[config.mk]
export PLATFORM = asap7
export DESIGN_NAME = ram_stride_sequencer
export DESIGN_NICKNAME = d
export VERILOG_FILES = /design/src/rtl/ram_stride_sequencer.sv
export SDC_FILE = /design/constraint.sdc
export NUM_CORES = 1
export LEC_CHECK = 0
export ABC_CLOCK_PERIOD_IN_PS = 430
export BUFFER_PORTS_ARGS = -buffer_cell BUFx4_ASAP7_75t_R
export CAP_MARGIN = 0
export CORE_MARGIN = 3
export CORE_UTILIZATION = 61
export CORNER = TC
export DETAILED_ROUTE_END_ITERATION = 16
export HOLD_SLACK_MARGIN = 6.0
export PLACE_DENSITY = 0.85
export REMOVE_ABC_BUFFERS = 1
export SYNTH_ARGS = -nofsm -noshare
export SYNTH_HDL_FRONTEND = slang
export SYNTH_SLANG_ARGS = --single-unit
[constraint.sdc]
# times in ps, capacitances in fF
create_clock -name clk -period 430 [get_ports clk]
set_input_delay 64.5 -clock clk [delete_from_list [all_inputs] [get_ports clk]]
set_output_delay 64.5 -clock clk [all_outputs]
set_load 5 [all_outputs]
[src/rtl/ram_stride_sequencer.sv]
// Accumulator-addressed scratch RAM sequencer: walks a base/stride address sequence
// and performs READ stream-out, WRITE pattern-fill or RMW add-in-place per command.
module ram_stride_sequencer #(
  parameter int    DATA_W    = 8,
  parameter int    ADDR_W    = 4,
  parameter int    ACC_W     = 20,
  parameter string INIT_FILE = ""
) (
  input  logic              clk,
  input  logic              rst_n,
  input  logic              start,
  input  logic [1:0]        mode,
  input  logic [ACC_W-1:0]  base,
  input  logic [ACC_W-1:0]  stride,
  input  logic              carry_in,
  input  logic [ADDR_W:0]   count,
  input  logic [DATA_W-1:0] wdata,
  output logic              busy,
  output logic              done,
  output logic              rd_valid,
  output logic [DATA_W-1:0] rd_data,
  output logic [ADDR_W-1:0] rd_addr,
  output logic [ACC_W-1:0]  acc,
  output logic              cout
);

  localparam int DEPTH = 1 << ADDR_W;

  typedef enum logic [1:0] {IDLE, RUN, WB, DONE} state_t;

  state_t              state, state_next;
  logic [1:0]          mode_q;
  logic [ACC_W-1:0]    stride_q;
  logic                cin_q;
  logic [DATA_W-1:0]   wdata_q;
  logic [ADDR_W:0]     remain;
  logic [DATA_W-1:0]   mem [DEPTH];

  logic [ADDR_W-1:0]   addr;
  logic [ACC_W:0]      step_sum;
  logic                is_write, is_rmw, last;

  // Memory cleared at configuration; RAM contents are never touched by reset.
  initial begin
    for (int unsigned i = 0; i < DEPTH; i++) mem[i] = '0;
  end

  always_comb begin
    addr     = acc[ADDR_W-1:0];
    step_sum = {1'b0, acc} + {1'b0, stride_q} + (ACC_W+1)'(cin_q);
    is_write = (mode_q == 2'd1);
    is_rmw   = (mode_q == 2'd2);
    last     = (remain == (ADDR_W+1)'(1));
  end

  always_ff @(posedge clk or negedge rst_n) begin
    if (!rst_n) state <= IDLE;
    else        state <= state_next;
  end

  always_comb begin
    state_next = state;
    case (state)
      IDLE: if (start) state_next = (count == '0) ? DONE : RUN;
      RUN: begin
        if (is_rmw)    state_next = WB;
        else if (last) state_next = DONE;
      end
      WB:      state_next = last ? DONE : RUN;
      DONE:    state_next = IDLE;
      default: state_next = IDLE;
    endcase
  end

  always_comb begin
    busy = (state == RUN) || (state == WB);
    done = (state == DONE);
  end

  // rd_data doubles as the RMW operand register: captured in RUN, consumed in WB.
  always_ff @(posedge clk or negedge rst_n) begin
    if (!rst_n) begin
      mode_q   <= '0;
      stride_q <= '0;
      cin_q    <= 1'b0;
      wdata_q  <= '0;
      remain   <= '0;
      acc      <= '0;
      cout     <= 1'b0;
      rd_valid <= 1'b0;
      rd_data  <= '0;
      rd_addr  <= '0;
    end else begin
      rd_valid <= 1'b0;
      case (state)
        IDLE: begin
          if (start) begin
            mode_q   <= mode;
            stride_q <= stride;
            cin_q    <= carry_in;
            wdata_q  <= wdata;
            remain   <= count;
            acc      <= base;
            cout     <= 1'b0;
          end
        end
        RUN: begin
          if (!is_write) begin
            rd_valid <= 1'b1;
            rd_data  <= mem[addr];
            rd_addr  <= addr;
          end
          if (!is_rmw) begin
            acc    <= step_sum[ACC_W-1:0];
            cout   <= cout | step_sum[ACC_W];
            remain <= remain - (ADDR_W+1)'(1);
          end
        end
        WB: begin
          acc    <= step_sum[ACC_W-1:0];
          cout   <= cout | step_sum[ACC_W];
          remain <= remain - (ADDR_W+1)'(1);
        end
        default: ;
      endcase
    end
  end

  always_ff @(posedge clk) begin
    if (state == RUN && is_write) mem[addr] <= wdata_q;
    else if (state == WB)         mem[addr] <= rd_data + wdata_q;
  end

endmodule

# After elaboration in Yosys (flattened, before gate mapping)
# Memory sizes are Yosys's and may differ from the RTL's. A register that Yosys moved wholly into a read port is not among the register bits.
# Index checks and enable logic that the tools add are counted.
[op_classes] n_div=0 n_lt_le_gt_ge=0 shifts=0 reduce_logical=10 multipliers=0 mux=23 add_sub_neg=4 n_bitwise=3 eq_ne=9
[ops] cell="case mux 20 bit (3 select lines)" count=1
[ops] cell="2-to-1 mux 20 bit" count=2
[ops] cell="adder 20 x 20 -> 21 bit" count=1
[ops] cell="adder 21 x 1 -> 21 bit" count=1
[ops] cell="case mux 5 bit (3 select lines)" count=1
[ops] cell="2-to-1 mux 2 bit" count=5
[ops] cell="2-to-1 mux 5 bit" count=2
[ops] cell="2-to-1 mux 1 bit" count=9
[ops] cell="adder 8 bit" count=1
[ops] cell="2-to-1 mux 8 bit" count=1
[ops] cell="case mux 2 bit (4 select lines)" count=1
[ops] cell="equality test 2 bit, second input constant" count=3
[ops] cell="AND reduction 2 bit" count=3
[ops] cell="equality test 5 x 1 -> 1 bit, second input constant" count=1
[ops] cell="zero test 5 bit" count=1
[ops] cell="subtractor 5 x 1 -> 5 bit, second input constant" count=1
[ops] cell="equality test 2 x 1 -> 1 bit, second input constant" count=2
[ops] cell="!= test 2 bit, second input constant" count=2
[ops] cell="!= test 3 bit, second input constant" count=1
[ops] cell="case mux 1 bit (3 select lines)" count=1
[ops] cell="AND reduction 3 bit" count=1
[ops] cell="nonzero test 3 bit" count=1
[ops] cell="zero test 2 bit" count=1
[ops] cell="bitwise OR 1 bit" count=2
[ops] cell="other kinds (4)" count=4
[totals] rom_bits=0 latchBits=0 n_memories=1 regBits=64 mem_bits_rw=128 input_bits=59 wordCells=60 out_inout_bits=36
[memory_table] memory="mem" depth=16 word_bits=8 rd=1 rd_ports_with_merged_regs=1 wr=1 line_no="37" source="logic [DATA_W-1:0] mem [DEPTH];"

# Logic depth before layout (Yosys ltp)
# Gate-level depths: netlist (run 1).
[logic_depth] word_depth=5 depth_mapped=12 ltp_nobuf=12

# Worst setup path after synthesis (run 1)
# OpenSTA, ideal clock, no wires.
[synth_timing] path_type="flip-flop to flip-flop" from="register acc[0]" to="register acc[10]" synth_period_minus_slack_ps=424.2 stages_incl_launch_ff=13 path_buffers=1 path_slack_ps=5.8 arrival_ps=402.0 cell_sequence="DFFASRHQNx1 > INVx1 > BUFx2 > FAx1 > INVx1 > FAx1 > MAJx2 > MAJx2 > OR3x1 > NAND2x1 > XOR2x1 > OR4x1 > AND4x1"
[synth_between] elab_chain_len=4
[synth_lines] element="start, declared" line_no="23" source="output logic [ACC_W-1:0] acc,"
[synth_lines] element="start signal, assigned" line_no="103" source="acc <= base;"
[synth_lines] element="start signal, assigned" line_no="114" source="acc <= step_sum[ACC_W-1:0];"
[synth_lines] element="start signal, assigned" line_no="120" source="acc <= step_sum[ACC_W-1:0];"
[synth_lines] element="adder 20 x 20 -> 21 bit (*)" line_no="50" source="step_sum = {1'b0, acc} + {1'b0, stride_q} + (ACC_W+1)'(cin_q);"
[synth_lines] element="adder 21 x 1 -> 21 bit (*)" line_no="50"
[synth_lines] element="2-to-1 mux 20 bit" line_no="113" source="if (!is_rmw) begin"
[synth_lines] element="case mux 20 bit (3 select lines) (*)" line_no="95" source="case (state)"
# Every way passes the cells marked *; elsewhere a longest branch is shown, timed or not. The select of a mux whose other input is x is not followed.
# A chain may end at the register's enable or synchronous reset.

# Final worst setup path (run 1)
[layout_timing] from="register wdata_q[1]" to="memory mem[10][6]"
[layout_between] elab_chain_len=2
[layout_lines] element="start, declared" line_no="35" source="logic [DATA_W-1:0] wdata_q;"
[layout_lines] element="start signal, assigned" line_no="101" source="wdata_q <= wdata;"
[layout_lines] element="adder 8 bit" line_no="131" source="else if (state == WB) mem[addr] <= rd_data + wdata_q;"
[layout_lines] element="2-to-1 mux 8 bit (no line)"
[layout_lines] element="end, declared" line_no="37"
# No other way between the ends.

==> reports/metrics.yaml, run 1 <==
die_height_um: 22.6
synth.area.top_cells: "DFFHQNx1 (22%), DFFASRHQNx1 (16%), NAND2x1 (8.1%), AO21x1 (7.7%), OA21x2 (7.4%)"
finalSetupTns_ps: 0
synth_cell_type_count: 46
syn-instance-count: 1297
numCtsBuffers: 17
final_hold_viol_count: 0
fin_crit_ps: 421
synthesis.area_sq_um: 168
cts_buffer_depth: 2
arrival_ps: 500
async_flop_share_pct: 36.0
io_buffer_count: 94
hold_path_class: "input pin to async pin"
cellPowerDensity_mw_per_mm2: 21500
relSlewSlack_pct: 35.7
finalNetCount: 1516
stdcell_area_sq_um: 190
finalCritPeriodShare_pct: 97.8
clock_latency_ps: 89
drive_gt1_share_pct: 35.4
dpl_cell_area_sq_um: 179
slew_viol_final: 0
hold_slack_ps: 15.0
fp.dieArea_sq_um: 510
critPathMaxStageDelay_ps: 67
finalSetupViolations: 0
ys.flop_type: "DFFHQNx1"
viasPerCell: 7.68
start_kind: "flop"
crit_path_frequent_cell: "FAx1"
synth-xor-area-share_pct: 4.31
stdcell_count: 1585
dpl.hpwl_mm: 2.57
num_rows: 60
cts_sinks: 200
critPathKind: "flop to flop"
cts_tree: "built"
grt_pass1_wl_mm: 5.76
htreeDepth: 4
vias: 12200
worst_slack_ps: 9.31
gp_congestion: 0.575
utilization_pct: 70.8
grt_setup_unrepaired: "false"
grt_overflow: 0
grt_pass1_vias: 11000
fmax_mhz: 2380
drv_cap: 0
dp.cells: 1513
track_usage_pct: 8.62
timing.rr.start: "wdata_q[1]"
yosysSeqAreaShare_pct: 38.5
syn_area_per_cell_sq_um: 0.129
drc_errors: 0
end_kind: "flop"
grt_max_degree: 129
die_w_um: 22.6
synthAdderAreaFrac_pct: 2.02
critPathMaxFanout: 6
ant_nets: 0
r2r-end: "mem[10][6]"
syn_to_final_growth_pct: 12.9
ios: 95
power_mw: 4.08
outcome: "complete, no violations"
clkTransAtPathRegs_ps: 24
crit_family: "adder cells"
avgRoutedWirePerCell_um: 2.36
synthDominantCellAreaShare_pct: 22.2
worst_slew_pin_slew_ps: 206
p_leak_nw: 152
finClkSkew_ps: 7.90
drtIter0Drc: 286
synth_common_cells: "NAND2x1 (155), AO21x1 (147), DFFHQNx1 (128), INVx1 (126), OA21x2 (122)"
fillers: 1327
synth-seq-cells: 200
initial_core_util_pct: 62.7
antennaDiodeCount: 0
synth_compound_area_share_pct: 25.9
synthSimpleGateAreaFrac_pct: 21.2
synth_comb_area_leader: "compound AO/OA/AOI/OAI gates"
firstDrtPassIters: 4
routed_wl_mm: 3.74
worst-path-buf-inv: 3
ys_warn_count: 1
synth_most_common_cell: "NAND2x1"
vdd_drop_max_v: 0.0119
place_ws_ps: 0.499
core_sq_um: 268
yosysTopAreaCell: "DFFHQNx1"
path_cells: "INVx2 -> FAx1 -> INVx1 -> FAx1 -> MAJx2 -> MAJx2 -> FAx1 -> XNOR2x2 -> AND3x2 -> XNOR2x2 -> BUFx4f -> OA21x2"
critPathSlowestCell: "DFFASRHQNx1"
reg2reg_slack_ps: 9
cts-root-buf: "BUFx4"
r2r_cells: 12
cp.required_ps: 509
## layout by cell type, fill, tap and decap left out, types with 17 or more instances in the layout
cell type and count:
BUFx10 17, NOR2x1 68, AND3x1 57, BUFx2 34, XOR2x2 25, OR3x1 28, DFFHQNx1 128, MAJx2 18
OA211x2 69, OAI21x1 20, DFFASRHQNx1 72, AO21x1 147, NAND2x1 154, AND2x2 35, OR2x2 19, XNOR2x2 19
INVx1 125, BUFx3 24, BUFx4 95, TIEHIx1 72, OA21x2 122
## worst max path at each step
stage / cells after the start / endpoint / slack [ps] / start
after floorplan: 9 / cout / -459 / acc[1]
after global placement: 12 / mem[9][6] / 6 / wdata_q[1]
after detailed placement: 12 / mem[0][6] / 0.5 / wdata_q[1]
after CTS: 12 / mem[10][6] / 0.2 / rd_data[0]
after global routing: 12 / mem[10][6] / 1 / wdata_q[1]
final: 12 / mem[10][6] / 9 / wdata_q[1]
## logic make-up (layout without fill, tap and decap cells)
kind of cell / after synthesis / after routing
AOI/OAI and AO/OA: 411 / 411
and+or+nand+nor: 395 / 395
buffers and inverters: 222 / 318
DFF: 200 / 200
xor gates and xnor gates: 45 / 46
adders and majority gates: 23 / 23
other: 1 / 72
## flip-flops by register name (all words and copies together) (netlist names), 2 cells and up
signal    cells
acc          20
mem         128
mode_q        2
rd_addr       4
rd_data       8
remain        5
state         2
stride_q     20
wdata_q       8
## per-layer routing
metal,share of wire (%),vias up,wire [um],GRT usage [%]
M4,11,112,405,1.94
M1,-,4594,-,-
M2,35,6651,1290,19.3
M6,0,0,0,0
M5,3.6,2,135,2.02
M7,0,-,0,0
M3,51,817,1900,18.3
## layout make-up
cell class / count / area (sq um) / share of cell area, %
Clock inverter: 15 / 4.27 / 2.25
Inverter: 129 / 5.74 / 3.03
Sequential cell: 200 / 64.6 / 34.1
Clock buffer: 17 / 3.37 / 1.78
Tie cell: 72 / 3.15 / 1.66
Timing Repair Buffer: 157 / 14.9 / 7.88
Tap cell: 120 / 3.50 / 1.85
Multi-Input combinational cell: 875 / 89.9 / 47.5
## worst reg2reg max path: stages, from the launching register on
cell	delay [ps]
DFFASRHQNx1	67
INVx2	18
FAx1	21
INVx1	18
FAx1	25
MAJx2	38
MAJx2	33
FAx1	25
XNOR2x2	33
AND3x2	34
XNOR2x2	49
BUFx4f	29
OA21x2	24
## report_power, final
part / internal (mW) / leakage [nW] / total, mW / switching (mW)
Sequential: 0.959 / 40.9 / 1.20 / 0.239
Combinational: 1.18 / 103 / 2.42 / 1.24
Clock: 0.198 / 8.16 / 0.458 / 0.261
## timing repair
item | CTS | global route
resized for setup | 2 | 4
pin swaps | 2 | 3
setup buffers | 5 | 0
gates cloned | 1 | 0
setup endpoints to repair | 7 | 8
endpoints found under the hold margin | 33 | 7
hold buffers | 33 | 1
No activity file was read; power rests on OpenSTA's default activity.
==> run 2, diff against run 1 <==
--- a/config.mk
+++ b/config.mk
@@ -6,12 +6,12 @@
 export NUM_CORES = 1
 export LEC_CHECK = 0
 export ABC_CLOCK_PERIOD_IN_PS = 430
-export BUFFER_PORTS_ARGS = -buffer_cell BUFx4_ASAP7_75t_R
 export CAP_MARGIN = 0
 export CORE_MARGIN = 3
-export CORE_UTILIZATION = 61
+export CORE_UTILIZATION = 64
 export CORNER = TC
 export DETAILED_ROUTE_END_ITERATION = 16
+export DONT_BUFFER_PORTS = 1
 export HOLD_SLACK_MARGIN = 6.0
 export PLACE_DENSITY = 0.85
 export REMOVE_ABC_BUFFERS = 1
==> reports/metrics.yaml, run 2 (synthesis gave the netlist of run 1 again) <==
power_mw: 4.07  # was 4.08 mW
utilization_pct: 71.7  # was 70.8%
final_hold_viol_count: 0  # unchanged
num_rows: 59  # was 60
ant_nets: 0  # unchanged
vias: 12200  # about the same
finClkSkew_ps: 9.73  # was 7.90 ps
largest_reg_flops: 128  # unchanged
finalSetupViolations: 0  # unchanged
fp.dieArea_sq_um: 493  # was 510 sq um
firstDrtPassIters: 4  # unchanged
grt_overflow: 0  # unchanged
finalCritPeriodShare_pct: 100  # was 97.8%
crit_family: "adder cells"  # unchanged
hold_path_class: "input pin to flop"  # was input pin to async pin
critPathMaxStageDelay_ps: 67  # about the same
fin_crit_ps: 430  # was 421 ps
syn_to_final_growth_pct: 9.92  # was 12.9%
critPathMaxFanout: 8  # was 6
ios: 95  # unchanged
finalSetupTns_ps: 0  # unchanged
die_height_um: 22.2  # was 22.6 um
htreeDepth: 4  # unchanged
slew_viol_final: 0  # unchanged
cp.required_ps: 501  # was 509 ps
drtIter0Drc: 278  # was 286
crit_path_frequent_cell: "FAx1"  # unchanged
initial_core_util_pct: 65.3  # was 62.7%
grt_max_degree: 57  # was 129
path_cells: "NOR2x1 -> FAx1 -> INVx1 -> FAx1 -> MAJx2 -> MAJx2 -> FAx1 -> XNOR2x2 -> AND3x4 -> XNOR2x2 -> AND3x1 -> AO21x1"  # was INVx2 -> FAx1 -> INVx1 -> FAx1 -> MAJx2 -> MAJx2 -> FAx1 -> XNOR2x2 -> AND3x2 -> XNOR2x2 -> BUFx4f -> OA21x2
numCtsBuffers: 17  # unchanged
grt_pass1_vias: 10900  # was 11000
outcome: "complete, no violations"  # unchanged
cts_sinks: 200  # unchanged
clkTransAtPathRegs_ps: 25  # was 24 ps
gp_congestion: 0.552  # was 0.575
grt_pass1_wl_mm: 5.75  # was 5.76 mm
track_usage_pct: 8.93  # was 8.62%
vdd_drop_max_v: 0.0152  # was 0.0119 V
antennaDiodeCount: 0  # unchanged
drv_cap: 0  # unchanged
grt_setup_unrepaired: "true"  # was false
viasPerCell: 7.90  # was 7.68
clock_latency_ps: 90  # was 89 ps
start_kind: "flop"  # unchanged
regMostFlops: "mem"  # unchanged
cellPowerDensity_mw_per_mm2: 22000  # was 21500 mW/mm^2
critPathKind: "flop to flop"  # unchanged
dpl.hpwl_mm: 2.54  # was 2.57 mm
avgRoutedWirePerCell_um: 2.43  # was 2.36 um
critPathSlowestCell: "DFFASRHQNx1"  # unchanged
worst_slew_pin_slew_ps: 162  # was 206 ps
die_w_um: 22.2  # was 22.6 um
fmax_mhz: 2330  # was 2380 MHz
finalNetCount: 1481  # was 1516
final_common_cell: "NAND2x1"  # unchanged
end_kind: "flop"  # unchanged
p_leak_nw: 145  # was 152 nW
hold_slack_ps: 9.59  # was 15.0 ps
arrival_ps: 501  # was 500 ps
relSlewSlack_pct: 49.4  # was 35.7%
final_cell_mix: "NAND2x1 (154), AO21x1 (147), DFFHQNx1 (128)"  # unchanged
reg2reg_slack_ps: 0.03  # was 9 ps
core_sq_um: 257  # was 268 sq um
drc_errors: 0  # unchanged
io_buffer_count: 0  # was 94
cts-root-buf: "BUFx4"  # unchanged
routed_wl_mm: 3.76  # was 3.74 mm
cts_buffer_depth: 2  # unchanged
worst-path-buf-inv: 1  # was 3
top_regs: "mem: 128 flops, acc: 20 flops, stride_q: 20 flops"  # unchanged
cts_tree: "built"  # unchanged
drive_gt1_share_pct: 33.8  # was 35.4%
-- run 2: cell count changes in the layout (fill, tap and decap cells not counted), moves of 2 or more --
cell / delta
BUFx2: +53
BUFx4: -94
INVx6: -2
BUFx3: +5
INVx11: +2
-- run 2: layout make-up --
cell class / count / area [sq um]
Sequential cell: 200 / 64.6
Fill cell: 1159 / 72.7
Clock buffer: 17 / 3.37
Tie cell: 72 / 3.15
Tap cell: 118 / 3.44
Timing Repair Buffer: 122 / 9.96
Inverter: 129 / 5.77
Multi-Input combinational cell: 875 / 90.0
Clock inverter: 15 / 4.14
-- run 2: worst reg2reg max path, stage delays in order, from the launching register on --
cell and delay (ps):
DFFASRHQNx1 67, NOR2x1 22, FAx1 23, INVx1 21, FAx1 28, MAJx2 38
MAJx2 31, FAx1 24, XNOR2x2 44, AND3x4 25, XNOR2x2 43, AND3x1 32
AO21x1 17
-- run 2: per-stage QoR --
step	std cells	instance area (sq um)	setup slack (ps)
2_1_floorplan	1275	163	-459
4_1_cts	1541	184	3.49
3_5_place_dp	1420	169	-3.39
3_3_place_gp	1420	169	3.38
5_1_grt	1548	184	-6.47
6_report	1548	184	0.0312
-- run 2: worst paths after layout --
| path | from | endpoint | depth (start not counted) |
|---|---|---|---|
| hold reg to reg | mem[3][3] | mem[3][3] | 2 |
| max in group asynchronous | rst_n | cin_q | 4 |
| setup / recovery | rd_data[0] | mem[11][6] | 12 |
| hold / removal | wdata[7] | wdata_q[7] | 3 |
| setup reg to reg | rd_data[0] | mem[11][6] | 12 |
| min in group asynchronous | rst_n | stride_q[9] | 3 |
-- run 2: repair_timing --
action                                  in CTS  in global routing
hold buffers                                85                  3
pin swaps                                    1                  7
endpoints found under the hold margin      120                  3
setup buffers                                3                  4
gates cloned                                 1                  0
endpoints found under the setup margin       6                  8
-- run 2: power by group --
group / internal [mW] / leakage [nW] / switching, mW
Clock: 0.198 / 8.17 / 0.259
Combinational: 1.16 / 96.1 / 1.26
Sequential: 0.959 / 40.9 / 0.238
-- run 2: metal layers --
layer,vias to the layer above,GRT usage (%),wire length [um]
M2,6714,19.5,1270
M6,0,0,0
M7,-,0,0
M3,908,18.9,1910
M5,0,2.20,127
M4,92,2.54,458
M1,4521,-,-
==> run 3, diff against run 2 <==
--- a/config.mk
+++ b/config.mk
@@ -8,12 +8,12 @@
 export ABC_CLOCK_PERIOD_IN_PS = 430
 export CAP_MARGIN = 0
 export CORE_MARGIN = 3
-export CORE_UTILIZATION = 64
+export CORE_UTILIZATION = 60
 export CORNER = TC
 export DETAILED_ROUTE_END_ITERATION = 16
 export DONT_BUFFER_PORTS = 1
 export HOLD_SLACK_MARGIN = 6.0
-export PLACE_DENSITY = 0.85
+export PLACE_DENSITY = 0.81
 export REMOVE_ABC_BUFFERS = 1
 export SYNTH_ARGS = -nofsm -noshare
 export SYNTH_HDL_FRONTEND = slang
==> reports/metrics.yaml, run 3 (synthesis gave the netlist of run 1 again) <==
ios: 95  # unchanged
start_kind: "flop"  # unchanged
grt_max_degree: 61  # was 57
viasPerCell: 7.76  # was 7.90
worst_slack_ps: 13.7  # was 0.0312 ps
cts-root-buf: "BUFx4"  # unchanged
finalSetupViolations: 0  # unchanged
utilization_pct: 66.6  # was 71.7%
largest_reg_flops: 128  # unchanged
grt_pass1_wl_mm: 5.67  # was 5.75 mm
gp_congestion: 0.578  # was 0.552
clkTransAtPathRegs_ps: 19  # was 25 ps
drc_errors: 0  # unchanged
regMostFlops: "mem"  # unchanged
grt_pass1_vias: 10600  # was 10900
fin_crit_ps: 416  # was 430 ps
final_cell_mix: "NAND2x1 (155), AO21x1 (147), DFFHQNx1 (128)"  # was NAND2x1 (154), AO21x1 (147), DFFHQNx1 (128)
fp.dieArea_sq_um: 516  # was 493 sq um
grt_overflow: 0  # unchanged
relSlewSlack_pct: 51.9  # was 49.4%
vias: 12000  # was 12200
final_common_cell: "NAND2x1"  # unchanged
worst_slew_pin_slew_ps: 154  # was 162 ps
drtIter0Drc: 248  # was 278
io_buffer_count: 0  # unchanged
stdcell_area_sq_um: 183  # was 184 sq um
avgRoutedWirePerCell_um: 2.38  # was 2.43 um
cts_sinks: 200  # unchanged
p_leak_nw: 144  # was 145 nW
arrival_ps: 488  # was 501 ps
dpl_cell_area_sq_um: 170  # was 169 sq um
firstDrtPassIters: 4  # unchanged
final_hold_viol_count: 0  # unchanged
routed_wl_mm: 3.70  # was 3.76 mm
syn_to_final_growth_pct: 9.07  # was 9.92%
drv_cap: 0  # unchanged
numCtsBuffers: 17  # unchanged
outcome: "complete, no violations"  # unchanged
hold_path_class: "input pin to async pin"  # was input pin to flop
finalCritPeriodShare_pct: 96.8  # was 100%
htreeDepth: 4  # unchanged
cp.required_ps: 502  # was 501 ps
cellPowerDensity_mw_per_mm2: 21900  # was 22000 mW/mm^2
core_sq_um: 275  # was 257 sq um
cts_tree: "built"  # unchanged
finalSetupTns_ps: 0  # unchanged
initial_core_util_pct: 61.1  # was 65.3%
end_kind: "flop"  # unchanged
critPathMaxFanout: 8  # unchanged
ant_nets: 0  # unchanged
die_w_um: 22.7  # was 22.2 um
finClkSkew_ps: 6.73  # was 9.73 ps
cts_buffer_depth: 2  # unchanged
drive_gt1_share_pct: 33.8  # about the same
critPathKind: "flop to flop"  # unchanged
clock_latency_ps: 87  # was 90 ps
slew_viol_final: 0  # unchanged
fillers: 1384  # was 1159
antennaDiodeCount: 0  # unchanged
track_usage_pct: 8.46  # was 8.93%
fmax_mhz: 2400  # was 2330 MHz
finalNetCount: 1482  # was 1481
die_height_um: 22.7  # was 22.2 um
num_rows: 61  # was 59
vdd_drop_max_v: 0.0123  # was 0.0152 V
place_ws_ps: -5.80  # was -3.39 ps
r2r_cells: 12  # unchanged
top_regs: "mem: 128 flops, acc: 20 flops, stride_q: 20 flops"  # unchanged
dpl.hpwl_mm: 2.57  # was 2.54 mm
## run 3: metal layers
layer / share of wire, % / vias to the layer above / track usage, % / wire (um)
M7: 0 / - / 0 / 0
M6: 0 / 0 / 0 / 0
M5: 3.7 / 0 / 2.24 / 137
M4: 11 / 86 / 2.24 / 420
M3: 51 / 779 / 18.1 / 1880
M2: 34 / 6660 / 18.3 / 1260
M1: - / 4523 / - / -
## run 3: repair_timing
action	in CTS	in global routing
gates cloned	1	0
hold buffers	85	2
endpoints found under the hold margin	120	2
endpoints found under the setup margin	5	6
setup buffers	2	4
pin swaps	2	8
## run 3: final timing paths
kind                            start          end  slack (ps)
setup / recovery           wdata_q[1]   mem[15][6]          14
hold / removal                  rst_n  stride_q[8]           9
setup reg to reg           wdata_q[1]   mem[15][6]          14
hold reg to reg            mem[15][1]   mem[15][1]          65
max in group asynchronous       rst_n   rd_data[7]         327
min in group clk             base[19]      acc[19]          11
## run 3: critical path: stages, from the launching register on
cell         delay (ps)
DFFASRHQNx1          68
INVx2                17
FAx1                 20
INVx1                18
FAx1                 26
MAJx2                36
MAJx2                30
FAx1                 24
XNOR2x2              43
AND3x4               25
XNOR2x2              42
AND3x1               31
AO21x1               17
## run 3: area by class of cell
class | count | area [sq um] | share of cell area, %
multi-input cells | 875 | 90.0 | 49.2
repair buffers | 123 | 9.89 | 5.40
tie cells | 72 | 3.15 | 1.72
inverters | 129 | 5.74 | 3.14
clock buffers | 21 | 3.86 | 2.11
clock inverters | 11 | 2.26 | 1.23
flip-flops and latches | 200 | 64.6 | 35.3
well taps | 122 | 3.56 | 1.94
## run 3: metrics by stage
| step | cells | hold WS, ps | total power, mW |
|---|---|---|---|
| after detailed placement | 1427 | 47.3 | 3.50 |
| after global placement | 1427 | 46.6 | 3.47 |
| after global routing | 1553 | 6.16 | 4.15 |
| after floorplan | 1275 | 43.3 | 3.16 |
| after CTS | 1547 | 7.50 | 3.99 |
| final | 1553 | 8.84 | 4.01 |
## run 3: power breakdown
| part | internal, mW | leakage, nW | switching, mW |
|---|---|---|---|
| combinational | 1.15 | 96.0 | 1.24 |
| clock | 0.201 | 7.30 | 0.222 |
| sequential | 0.960 | 40.9 | 0.238 |
